<file path="src/rtl/flash_bridge.sv">
// Host-to-flash bridge. Turns host byte reads/writes into opcode/address and
// data handshakes with a flash master. Handles write enable, page wrap and timeout.
module flash_bridge #(
    parameter int FL_AW     = 24,
    parameter int N_CS      = 2,
    parameter int FAST_READ = 0,
    parameter int DUMMY     = 8,
    parameter int PAGE_BITS = 8,
    parameter int TO_W      = 16,
    localparam int CS_BITS  = (N_CS > 1) ? $clog2(N_CS) : 1,
    localparam int ADDR_W   = FL_AW + CS_BITS
) (
    input  logic              clk,
    input  logic              rst_n,
    input  logic [ADDR_W-1:0] host_addr,
    input  logic              host_addr_valid,
    input  logic              host_rd_prep,
    input  logic              host_wr_prep,
    input  logic [7:0]        host_wr_data,
    input  logic              host_wr_flag,
    input  logic              host_rd_flag,
    input  logic              host_op_active,
    output logic [7:0]        host_rd_data,
    output logic [7:0]        fl_opcode,
    output logic [FL_AW-1:0]  fl_addr,
    output logic              fl_addr_flag,
    output logic [3:0]        fl_dummy,
    output logic [7:0]        fl_wdata,
    output logic              fl_oa_trigger,
    output logic              fl_data_trigger,
    output logic              fl_finalize,
    output logic [N_CS-1:0]   fl_cs_sel,
    input  logic [7:0]        fl_rdata,
    input  logic              fl_oa_done,
    input  logic              fl_data_done,
    input  logic              fl_busy,
    input  logic              enable,
    input  logic              err_clr,
    output logic              err_busy,
    output logic              err_invalid,
    output logic              err_timeout,
    output logic [3:0]        state
);

    typedef enum logic [3:0] {
        IDLE     = 4'd0,
        WREN     = 4'd1,
        WREN_FIN = 4'd2,
        WAIT_RDY = 4'd3,
        OA       = 4'd4,
        RD       = 4'd5,
        WR       = 4'd6,
        FINAL    = 4'd14,
        ERR      = 4'd15
    } state_t;

    localparam logic [CS_BITS:0] N_CS_V  = (CS_BITS + 1)'(N_CS);
    localparam logic [3:0]       DUMMY_V = 4'(DUMMY);

    state_t             r_state, w_next;
    logic [FL_AW-1:0]   r_addr;
    logic               r_is_rd, r_buf_valid, r_hold_valid;
    logic [7:0]         r_hold_data;
    logic [TO_W-1:0]    r_to;
    logic               r_av_d, r_rf_d, r_wf_d, r_oad_d, r_dd_d;
    logic               r_err_busy, r_err_inv, r_err_to;

    logic               w_av_rise, w_rd_rise, w_wr_rise, w_oa_rise, w_dd_rise;
    logic [CS_BITS-1:0] w_cs_in;
    logic               w_cs_bad;
    logic [N_CS-1:0]    w_cs_onehot;
    logic [FL_AW-1:0]   w_addr_inc;
    logic               w_wrap, w_wr_send, w_wr_park, w_overflow;
    logic               w_set_busy, w_set_inv, w_set_to;

    assign w_av_rise  = host_addr_valid & ~r_av_d;
    assign w_rd_rise  = host_rd_flag & ~r_rf_d;
    assign w_wr_rise  = host_wr_flag & ~r_wf_d;
    assign w_oa_rise  = fl_oa_done & ~r_oad_d;
    assign w_dd_rise  = fl_data_done & ~r_dd_d;
    assign w_cs_in    = host_addr[ADDR_W-1 -: CS_BITS];
    assign w_cs_bad   = {1'b0, w_cs_in} >= N_CS_V;
    assign w_addr_inc = r_addr + FL_AW'(1);
    assign w_wrap     = (w_addr_inc[PAGE_BITS-1:0] == '0) && host_op_active;

    // Write bytes that cannot go out immediately are parked; a byte arriving
    // while the park slot is still occupied (and not draining) is an overrun.
    assign w_wr_send  = (r_state == WR) && !fl_data_trigger && (r_hold_valid || w_wr_rise);
    assign w_wr_park  = w_wr_rise && !r_is_rd &&
                        ((r_state inside {WREN, WREN_FIN, WAIT_RDY, OA}) ||
                         ((r_state == WR) && (fl_data_trigger || r_hold_valid)));
    assign w_overflow = w_wr_park && r_hold_valid && !w_wr_send;

    assign err_busy    = r_err_busy;
    assign err_invalid = r_err_inv;
    assign err_timeout = r_err_to;
    assign state       = r_state;

    always_comb begin
        w_cs_onehot = '0;
        for (int unsigned i = 0; i < N_CS; i++) begin
            w_cs_onehot[i] = (w_cs_in == CS_BITS'(i));
        end
    end

    always_ff @(posedge clk or negedge rst_n) begin
        if (!rst_n) r_state <= IDLE;
        else        r_state <= w_next;
    end

    always_comb begin
        w_next     = r_state;
        w_set_busy = 1'b0;
        w_set_inv  = 1'b0;
        w_set_to   = 1'b0;
        case (r_state)
            IDLE: begin
                if (w_av_rise && enable) begin
                    if (w_cs_bad || !(host_rd_prep || host_wr_prep)) begin
                        w_next    = ERR;
                        w_set_inv = 1'b1;
                    end else if (host_rd_prep) begin
                        w_next = OA;
                    end else begin
                        w_next = WREN;
                    end
                end
            end
            ERR:   w_next = FINAL;
            FINAL: w_next = IDLE;
            default: begin
                if (!host_op_active) begin
                    w_next = FINAL;
                end else if (r_to == '1) begin
                    w_next   = ERR;
                    w_set_to = 1'b1;
                end else if (w_overflow) begin
                    w_next     = ERR;
                    w_set_busy = 1'b1;
                end else begin
                    case (r_state)
                        WREN:     if (w_oa_rise) w_next = WREN_FIN;
                        WREN_FIN: w_next = WAIT_RDY;
                        WAIT_RDY: if (!fl_busy) w_next = OA;
                        OA:       if (w_oa_rise) w_next = r_is_rd ? RD : WR;
                        RD: begin
                            if (w_rd_rise && !r_buf_valid) begin
                                w_next     = ERR;
                                w_set_busy = 1'b1;
                            end
                        end
                        WR:       if (w_dd_rise && w_wrap) w_next = WREN;
                        default:  w_next = ERR;
                    endcase
                end
            end
        endcase
    end

    always_ff @(posedge clk or negedge rst_n) begin
        if (!rst_n) begin
            {r_av_d, r_rf_d, r_wf_d, r_oad_d, r_dd_d} <= '0;
            r_addr          <= '0;
            r_is_rd         <= 1'b0;
            r_buf_valid     <= 1'b0;
            r_hold_valid    <= 1'b0;
            r_hold_data     <= '0;
            r_to            <= '0;
            r_err_busy      <= 1'b0;
            r_err_inv       <= 1'b0;
            r_err_to        <= 1'b0;
            host_rd_data    <= '0;
            fl_opcode       <= '0;
            fl_addr         <= '0;
            fl_addr_flag    <= 1'b0;
            fl_dummy        <= '0;
            fl_wdata        <= '1;
            fl_oa_trigger   <= 1'b0;
            fl_data_trigger <= 1'b0;
            fl_finalize     <= 1'b0;
            fl_cs_sel       <= N_CS'(1);
        end else begin
            {r_av_d, r_rf_d, r_wf_d, r_oad_d, r_dd_d} <=
                {host_addr_valid, host_rd_flag, host_wr_flag, fl_oa_done, fl_data_done};
            fl_finalize <= 1'b0;
            r_to        <= (w_next != r_state || r_state == IDLE) ? '0 : r_to + TO_W'(1);
            r_err_busy  <= w_set_busy | (r_err_busy & ~err_clr);
            r_err_inv   <= w_set_inv  | (r_err_inv  & ~err_clr);
            r_err_to    <= w_set_to   | (r_err_to   & ~err_clr);

            case (r_state)
                IDLE: begin
                    if (w_av_rise && enable && w_next != ERR) begin
                        r_addr    <= host_addr[FL_AW-1:0];
                        r_is_rd   <= host_rd_prep;
                        fl_cs_sel <= w_cs_onehot;
                    end
                end
                WREN: begin
                    // Hold off the trigger while a page-wrap finalize pulse is out.
                    if (w_oa_rise) begin
                        fl_oa_trigger <= 1'b0;
                    end else if (!fl_oa_trigger && !fl_finalize) begin
                        fl_oa_trigger <= 1'b1;
                        fl_opcode     <= 8'h06;
                        fl_addr_flag  <= 1'b0;
                    end
                end
                OA: begin
                    if (w_oa_rise) begin
                        fl_oa_trigger <= 1'b0;
                        if (r_is_rd) fl_data_trigger <= 1'b1;
                    end else if (!fl_oa_trigger) begin
                        fl_oa_trigger <= 1'b1;
                        fl_addr       <= r_addr;
                        fl_addr_flag  <= 1'b1;
                        if (!r_is_rd) begin
                            fl_opcode <= 8'h02;
                            fl_dummy  <= '0;
                        end else if (FAST_READ != 0) begin
                            fl_opcode <= 8'h0B;
                            fl_dummy  <= DUMMY_V;
                        end else begin
                            fl_opcode <= 8'h03;
                            fl_dummy  <= '0;
                        end
                    end
                end
                RD: begin
                    if (w_dd_rise) begin
                        fl_data_trigger <= 1'b0;
                        host_rd_data    <= fl_rdata;
                        r_buf_valid     <= 1'b1;
                        r_addr          <= w_addr_inc;
                    end
                    if (w_rd_rise && r_buf_valid) begin
                        r_buf_valid     <= 1'b0;
                        fl_data_trigger <= 1'b1;
                    end
                end
                WR: begin
                    if (w_dd_rise) begin
                        fl_data_trigger <= 1'b0;
                        r_addr          <= w_addr_inc;
                        if (w_wrap) fl_finalize <= 1'b1;
                    end
                    if (w_wr_send) begin
                        fl_wdata        <= r_hold_valid ? r_hold_data : host_wr_data;
                        fl_data_trigger <= 1'b1;
                    end
                end
                default: ;
            endcase

            if (w_wr_send && r_hold_valid && !w_wr_park) r_hold_valid <= 1'b0;
            if (w_wr_park) begin
                r_hold_valid <= 1'b1;
                r_hold_data  <= host_wr_data;
            end

            if (w_next != r_state) begin
                if (w_next == WREN_FIN || w_next == FINAL) fl_finalize <= 1'b1;
                if (w_next == ERR || w_next == FINAL) begin
                    fl_oa_trigger   <= 1'b0;
                    fl_data_trigger <= 1'b0;
                    r_buf_valid     <= 1'b0;
                    r_hold_valid    <= 1'b0;
                end
            end
        end
    end

endmodule

</file>
<file path="config.mk">
export PLATFORM = asap7
export DESIGN_NAME = flash_bridge
export DESIGN_NICKNAME = d
export VERILOG_FILES = /design/src/rtl/flash_bridge.sv
export SDC_FILE = /design/constraint.sdc
export NUM_CORES = 1
export LEC_CHECK = 0
export BUFFER_PORTS_ARGS = -buffer_cell BUFx2_ASAP7_75t_R
export CAP_MARGIN = 20
export CORE_MARGIN = 1
export CORE_UTILIZATION = 55
export CORNER = BC
export DETAILED_ROUTE_END_ITERATION = 6
export PLACE_DENSITY_LB_ADDON = 0.05
export SYNTH_ARGS = -nofsm -noshare
export SYNTH_HDL_FRONTEND = slang
export SYNTH_SLANG_ARGS = --single-unit
</file>
<file path="constraint.sdc">
# times in ps, capacitances in fF
create_clock -name clk -period 620 [get_ports clk]
set_input_delay 155 -clock clk [delete_from_list [all_inputs] [get_ports clk]]
set_output_delay 155 -clock clk [all_outputs]
set_load 2 [all_outputs]
</file>
==> impl_metrics.ini, run 1 <==
[sta]
hold_violations = 0
finalHoldWorstSlack_ps = 38.4
slew_headroom_pct = 33.8
fin_setup_tns_ps = 0
rsz0062_at_grt = no
slew_violations = 0
fmax_mhz = 2200
finClkSkew_ps = 3.55
finalCritPeriodShare_pct = 73.2
worst_slew_pin_slew_ps = 212
setup_viol = 0
layout_min_cycle_time_ps = 454

[routing]
via_count = 6509
antenna_left = 0
drt_iter0_drc = 195
wl_m3_um = 892
m2_length_um = 643
wirelength_mm = 1.83
drc = 0
drtPass1Iterations = 3
via_per_inst = 7.13
highest_layer = M5
wl_per_cell_um = 2.00
wl_m4_um = 199

[synth]
ys_top_cells_by_area = DFFASRHQNx1 48%, AO21x1 7.8%, INVx1 4.6%
synth-main-ff-cell = DFFASRHQNx1
synthArstFlopShare_pct = 100
ys_seq_elements = 112
synth_area_leader_cell = DFFASRHQNx1
synth_cells = 621
syn_area_um2 = 88.0
yosys.cell_types.count = 47
synth_top_area_share_pct = 48.2
ys_seq_area_share_pct = 48.2
syn_avg_cell_area_um2 = 0.142
ys_warn_count = 1

[power_and_ir_drop]
p_leak_nw = 49.0
ir_drop_mv = 2.46
cellPowerDensity_nw_per_um2 = 10300
power_w = 0.00105

[place]
port_buffers = 109
gp_congestion = 0.544
place_hpwl_mm = 1.33

[cts]
htreeDepth = 3
cts_sinks = 112
cts_tree = built
cts_setup_buffers = 0
clk_latency_ps = 49
cts_resized = 0
clk_transition_reported_paths_ps = 21
clock_path_buffers = 2
cts-root-buf = BUFx4
numCtsBuffers = 9
holdBufCountCts = 0

[finish]
antennaDiodeCount = 0
final_nets = 872
drive_above_1_share_pct = 27.9
mostFrequentLayoutCells = 112 x BUFx2, 112 x DFFASRHQNx1, 112 x TIEHIx1, 93 x INVx1, 78 x AO21x1
area_growth_pct = 16.0
nFillCells = 888

[outcome]
status = complete, no violations

[floorplanning]
io_pins = 119
die-area_um2 = 215
coreArea_um2 = 156
start_util_pct = 56.3
die_w_um = 14.7
rows = 46
die_h_um = 14.7

[worst_setup_path]
endpoint = r_addr[23]
regToRegEndpoint = r_addr[23]
arrival_ps = 490
cp_max_fo = 31
end_kind = flop
crit_chain = AND4x1 -> NAND2x1 -> OR2x2 -> OAI22x1 -> OAI22x1 -> INVx3 -> AO21x2 -> NAND2x1 -> AO22x2
worst_r2r_path_depth = 9
crit_path_start_kind = flop
slowest_delay_ps = 79
critPathKind = flop to flop
crit_required_ps = 656
cp-startpoint = state[0]
reg2reg_slack_ps = 166
crit_slowest_cell = DFFASRHQNx1
r2r_start = state[0]

[global_routing]
grt_pass1_vias = 6075
grtUsageTotal_pct = 10.5
grt_pass1_wl_mm = 2.93
grt_max_degree = 58
grt_overflow = 0

[hold_path]
hold_class = flop to flop
hold_path_startpoint = fl_addr_flag

[job]
max_cap_viol_count = 0
==> metrics by stage <==
step           util, %  setup WS, ps  instance area [um^2]  std cells
2_1_floorplan        -           264                  93.2        740
3_3_place_gp      64.3           176                   101        899
3_5_place_dp      64.3           173                   101        899
4_1_cts           65.3           177                   102        913
5_1_grt           65.3           155                   102        913
6_report          65.3           166                   102        913
==> report_power, final <==
| part | switching, W | internal [W] | total [W] |
|---|---|---|---|
| combinational | 0.000246 | 0.000233 | 0.000479 |
| sequential | 0.0000709 | 0.000359 | 0.000430 |
| clock | 0.0000814 | 0.0000592 | 0.000141 |
==> cell families (layout without fill, tap and decap cells) <==
group,count (synthesis),count (layout),synth area share [%]
compound gates,200,200,24.0
simple gates,158,158,17.1
buf+inv,141,222,9.03
flops,112,112,48.2
xor+xnor,8,8,1.47
other cells,2,121,0.0994
==> layer usage <==
metal / GRT usage, % / vias up
M1: - / 2394
M2: 23.8 / 3553
M3: 21.2 / 470
M4: 2.88 / 92
M5: 4.01 / 0
M6: 0 / 0
M7: 0 / -
==> synth_stat cells, types with 2 or more instances <==
cell type,n
AOI21x1,15
AO21x1,78
AO22x1,14
OR4x1,6
BUFx3,3
OR2x2,13
AND4x1,7
NOR2x1,18
BUFx6f,3
DFFASRHQNx1,112
OR5x1,7
NOR3x1,2
AND2x2,15
AND3x1,36
OA22x2,2
OR3x2,2
AND5x1,4
INVx1,93
AND3x2,3
OAI21x1,10
AOI22x1,2
OR3x4,2
OAI22x1,5
AO32x1,20
AO221x1,2
BUFx2,39
OA211x2,13
OA21x2,36
NAND2x1,28
OR3x1,9
XOR2x2,6
==> critical path: cells and delay by family (launching register included) <==
family	cells	cell delay, ps
AND/OR/NAND/NOR	4	213
AO/OA/AOI/OAI	4	120
buffers and inverters	1	11
flip-flops	1	79
==> cell type report <==
class                           instances  area (um^2)  area share, %
Inverter                               95         4.29           4.20
Multi-Input combinational cell        366         37.5           36.8
Tie cell                              121         5.29           5.18
Clock buffer                           14         1.55           1.51
Sequential cell                       112         42.5           41.6
Timing Repair Buffer                  113         8.30           8.13
Tap cell                               92         2.68           2.63
==> worst min-delay path by stage <==
stage / endpoint / slack [ps] / cells past startpoint
finish: fl_addr_flag / 38 / 1
global placement: fl_addr_flag / 38 / 1
floorplan: err_invalid / 36 / 1
CTS: fl_addr_flag / 39 / 1
global route: fl_addr_flag / 39 / 1
detailed placement: err_invalid / 38 / 1
==> sequential cells by signal, summed over array words and instances (netlist names), 2 cells and up <==
name          cells
fl_opcode         3
r_addr           24
r_hold_data       8
fl_wdata          8
fl_addr          24
state             4
host_rd_data      8
fl_cs_sel         2
r_to             16
(Power assumes the default switching activity.)
==> inputs of run 2 (changes only) <==
- CORE_UTILIZATION: 55 -> 52
- clock period: 620 -> 375 ps (I/O delays scaled with it)
==> run 2 against run 1 <==
Effect of this change: sequential cell count did not move; maximum frequency is 31% higher; worst hold slack improved by 0.088 ps; sequential power grew 64%; critical path type unchanged; critical endpoint is now r_addr[20]; highest routed layer unchanged.
==> impl_metrics.ini, run 2 (synthesis gave the netlist of run 1 again) <==
[outcome]
status = complete, no violations

[finish]
largest_registers = fl_addr (24), r_addr (24), r_to (16)
mostFrequentLayoutCells = 112 x DFFASRHQNx1, 112 x TIEHIx1, 108 x BUFx2, 93 x INVx1, 78 x AO21x1
drive_above_1_share_pct = 28.7
final_nets = 879
area_growth_pct = 17.6
nFillCells = 925
antennaDiodeCount = 0

[routing]
highest_layer = M5
drc = 0
wl_m4_um = 196
via_count = 6562
m2_length_um = 678
antenna_left = 0
wl_m3_um = 880
wl_per_cell_um = 1.99
drtPass1Iterations = 3
wirelength_mm = 1.84
drt_iter0_drc = 165
via_per_inst = 7.10

[sta]
finClkSkew_ps = 3.74
worst_slew_pin_slew_ps = 121
fmax_mhz = 2890
rsz0062_at_grt = no
slew_headroom_pct = 62.2
worst_slack_ps = 29.2
slew_violations = 0
setup_viol = 0
fin_setup_tns_ps = 0
hold_violations = 0
finalCritPeriodShare_pct = 92.2
layout_min_cycle_time_ps = 346

[worst_setup_path]
crit_family = compound AO/OA/AOI/OAI gates
critPathKind = flop to flop
crit_buf_inv = 3
reg2reg_slack_ps = 29
slowest_delay_ps = 71
cp_max_fo = 30
regToRegEndpoint = r_addr[20]
crit_slowest_cell = DFFASRHQNx1
worst_r2r_path_depth = 9
end_kind = flop
crit_path_start_kind = flop
crit_required_ps = 411
r2r_start = state[2]
crit_chain = INVx1 -> AND4x1 -> AO21x1 -> OAI22x1 -> INVx3 -> AO21x2 -> BUFx3 -> OA211x2 -> AOI21x1
arrival_ps = 382

[floorplanning]
rows = 47
start_util_pct = 53.5
io_pins = 119
die-area_um2 = 225
coreArea_um2 = 164
die_w_um = 15.0
die_h_um = 15.0

[power_and_ir_drop]
p_int_w = 0.00113
cellPowerDensity_nw_per_um2 = 17400
ir_drop_mv = 5.34
p_comb_share_pct = 44.6
pwr-share-clk_pct = 16.2
switching_share_pct = 37.4
p_switching_w = 0.000673
pwr-share-seq_pct = 39.2
p_leak_nw = 50.7

[cts]
holdBufCountCts = 0
cts_sinks = 112
clk_transition_reported_paths_ps = 23
cts-root-buf = BUFx4
clock_path_buffers = 2
clk_latency_ps = 50
numCtsBuffers = 9
cts_resized = 0
cts_tree = built
htreeDepth = 3
cts_setup_buffers = 0

[global_routing]
grtUsageTotal_pct = 9.96
grt_pass1_vias = 5977
grt_pass1_wl_mm = 2.95
grt_overflow = 0
grt_max_degree = 40

[place]
place_hpwl_mm = 1.33
dp_slack_ps = 38.0
gp_congestion = 0.566
port_buffers = 109

[hold_path]
hold_end = err_invalid
hold_class = flop to flop
whs_path_depth = 1
hold_path_startpoint = err_invalid

[job]
max_cap_viol_count = 0
[run 2: cell types whose count changed in the layout (fill, tap and decap cells not counted)]
cell / previous run / this run
BUFx3: 4 / 11
BUFx2: 112 / 108
BUFx12: 1 / 4
BUFx6f: 0 / 1
INVx3: 1 / 2
INVx5: 0 / 1
[run 2: power by group through the flow]
stage | sequential [W] | clock (W) | combinational, W
detailed placement | 0.000719 | 0 | 0.000800
CTS | 0.000706 | 0.000297 | 0.000803
finish | 0.000706 | 0.000292 | 0.000802
global route | 0.000714 | 0.000307 | 0.000839
global placement | 0.000715 | 0 | 0.000793
floorplan | 0.000685 | 0 | 0.000659
[run 2: worst max-delay path by stage]
stage / from / end / slack, ps / depth (start not counted)
6_report: state[2] / r_addr[20] / 29 / 9
5_1_grt: state[2] / r_addr[20] / 18 / 9
4_1_cts: state[2] / r_addr[23] / 37 / 8
3_5_place_dp: fl_data_done / r_addr[23] / 38 / 8
3_3_place_gp: fl_data_done / r_addr[23] / 40 / 8
2_1_floorplan: r_to[0] / r_to[12] / 73 / 11
[run 2: layout make-up]
class | count | area, um^2 | share of cell area (%)
Tap cell | 94 | 2.74 | 2.65
Clock inverter | 2 | 0.175 | 0.169
Tie cell | 121 | 5.29 | 5.11
Inverter | 95 | 4.29 | 4.14
Timing Repair Buffer | 120 | 8.98 | 8.68
Multi-Input combinational cell | 366 | 37.5 | 36.3
Clock buffer | 14 | 2.03 | 1.96
Sequential cell | 112 | 42.5 | 41.0
[run 2: per-layer routing]
| metal | up-vias | global-route usage (%) |
|---|---|---|
| M1 | 2410 | - |
| M2 | 3611 | 23.6 |
| M3 | 462 | 19.4 |
| M4 | 79 | 2.57 |
| M5 | 0 | 3.60 |
| M6 | 0 | 0 |
| M7 | - | 0 |
[run 2: through the flow]
step | cell area, um^2 | total power, W | std cells | hold slack [ps] | util, %
2_1_floorplan | 93.2 | 0.00134 | 740 | 36.0 | -
3_3_place_gp | 101 | 0.00151 | 908 | 37.5 | 61.6
3_5_place_dp | 101 | 0.00152 | 908 | 38.8 | 61.6
4_1_cts | 104 | 0.00181 | 924 | 38.8 | 62.9
5_1_grt | 104 | 0.00186 | 924 | 37.8 | 62.9
6_report | 104 | 0.00180 | 924 | 38.5 | 62.9
==> inputs of run 3 (changes only) <==
- CORE_UTILIZATION: 52 -> 29
==> run 3 against run 2 <==
Effect of this change: via count up 1.6%; maximum frequency is 4.0% higher; utilization down 28 points; sequential power down 2%; combinational power rose by 4.1%; clock skew rose by 1.6 ps; sequential share of layout area is 0.30 points lower; critical path depth unchanged; final cell count grew 4.0%; cell area is 0.73% higher; critical endpoint unchanged; highest routed layer unchanged.
==> impl_metrics.ini, run 3 (synthesis gave the netlist of run 1 again) <==
[floorplanning]
die_w_um = 19.4
io_pins = 119
die-area_um2 = 377
rows = 64
start_util_pct = 29.3
die_h_um = 19.4
coreArea_um2 = 300

[sta]
hold_violations = 0
finalHoldWorstSlack_ps = 38.6
layout_min_cycle_time_ps = 332
finClkSkew_ps = 5.34
finalCritPeriodShare_pct = 88.6
slew_violations = 0
slew_headroom_pct = 62.1
worst_slack_ps = 42.7
setup_viol = 0
rsz0062_at_grt = no
fin_setup_tns_ps = 0
fmax_mhz = 3010
worst_slew_pin_slew_ps = 121

[cts]
htreeDepth = 3
cts_resized = 0
cts_tree = built
clk_transition_reported_paths_ps = 24
numCtsBuffers = 9
clk_latency_ps = 53
cts_setup_buffers = 0
clock_path_buffers = 2
cts-root-buf = BUFx4
cts_sinks = 112
holdBufCountCts = 0

[place]
gp_congestion = 0.547
dp_slack_ps = 30.0
place_area_um2 = 103
port_buffers = 109
dp_cells = 947
place_hpwl_mm = 1.57

[routing]
antenna_left = 0
drtPass1Iterations = 3
wirelength_mm = 2.22
wl_per_cell_um = 2.31
drc = 0
via_per_inst = 6.94
via_count = 6666
drt_iter0_drc = 182

[power_and_ir_drop]
pwr-share-seq_pct = 39.3
p_comb_share_pct = 47.3
p_leak_nw = 50.4
pwr-share-clk_pct = 13.5
p_switching_w = 0.000688
p_int_w = 0.00108
switching_share_pct = 39.0
cellPowerDensity_nw_per_um2 = 16900
ir_drop_mv = 2.75

[global_routing]
grt_overflow = 0
grt_pass1_wl_mm = 3.41
grt_max_degree = 50
grt_pass1_vias = 6301
grtUsageTotal_pct = 7.13

[worst_setup_path]
end_kind = flop
arrival_ps = 371
crit_path_start_kind = flop
cp_max_fo = 30
critPathKind = flop to flop
crit_required_ps = 414

[job]
max_cap_viol_count = 0

[finish]
fin_cells = 961
multi_input_area_um2 = 37.5
final_area_um2 = 104
drive_above_1_share_pct = 28.9
nFillCells = 1534
antennaDiodeCount = 0
area_growth_pct = 18.4
largest_registers = fl_addr (24), r_addr (24), r_to (16)
final_nets = 884
ff_latch_area_um2 = 42.5
mostFrequentLayoutCells = 112 x DFFASRHQNx1, 112 x TIEHIx1, 110 x BUFx2, 93 x INVx1, 78 x AO21x1

[hold_path]
hold_class = primary input to flop

[outcome]
status = complete, no violations
[run 3: final timing paths]
check / slack [ps] / cells past startpoint / start / endpoint
worst max-delay path: 43 / 9 / state[0] / r_addr[20]
worst min-delay path: 39 / 1 / host_addr_valid / r_av_d
worst max register to register: 43 / 9 / state[0] / r_addr[20]
worst min register to register: 39 / 1 / err_invalid / err_invalid
max in group asynchronous: 251 / 2 / rst_n / fl_wdata[5]
min in group asynchronous: 44 / 1 / rst_n / r_hold_data[1]
[run 3: power by group through the flow]
stage | combinational, W | clock [W] | sequential [W]
2_1_floorplan | 0.000659 | 0 | 0.000685
3_3_place_gp | 0.000837 | 0 | 0.000707
3_5_place_dp | 0.000840 | 0 | 0.000708
4_1_cts | 0.000843 | 0.000245 | 0.000695
5_1_grt | 0.000882 | 0.000256 | 0.000702
6_report | 0.000835 | 0.000238 | 0.000694
[run 3: per-stage QoR]
stage	util [%]	total power, W
after global routing	34.7	0.00184
after floorplan	-	0.00134
final	34.7	0.00177
after global placement	34.2	0.00154
after detailed placement	34.2	0.00155
after CTS	34.7	0.00178
[run 3: metal layers]
| metal | up-vias | wire (um) | global-route usage (%) | share of wire [%] |
|---|---|---|---|---|
| M1 | 2417 | - | - | - |
| M2 | 3788 | 947 | 17.3 | 43 |
| M3 | 373 | 1020 | 13.4 | 46 |
| M4 | 88 | 161 | 1.94 | 7.3 |
| M5 | 0 | 88 | 2.25 | 4.0 |
| M6 | 0 | 0 | 0 | 0 |
| M7 | - | 0 | 0 | 0 |
[run 3: critical path, cell delays in order (launching register included)]
cell,delay (ps)
DFFASRHQNx1,82
INVx8,13
OR5x1,43
AO21x1,24
OR2x6,22
OA22x2,23
AO21x2,22
BUFx3,29
OA211x2,40
AOI21x1,10
[run 3: area by class of cell]
type / count / area share (%)
clock buffer: 12 / 1.24
clock inverter: 2 / 0.168
inverter: 95 / 4.11
multi-input combinational: 366 / 36.0
sequential: 112 / 40.7
tap: 128 / 3.58
tie: 121 / 5.08
timing repair buffer: 125 / 9.09
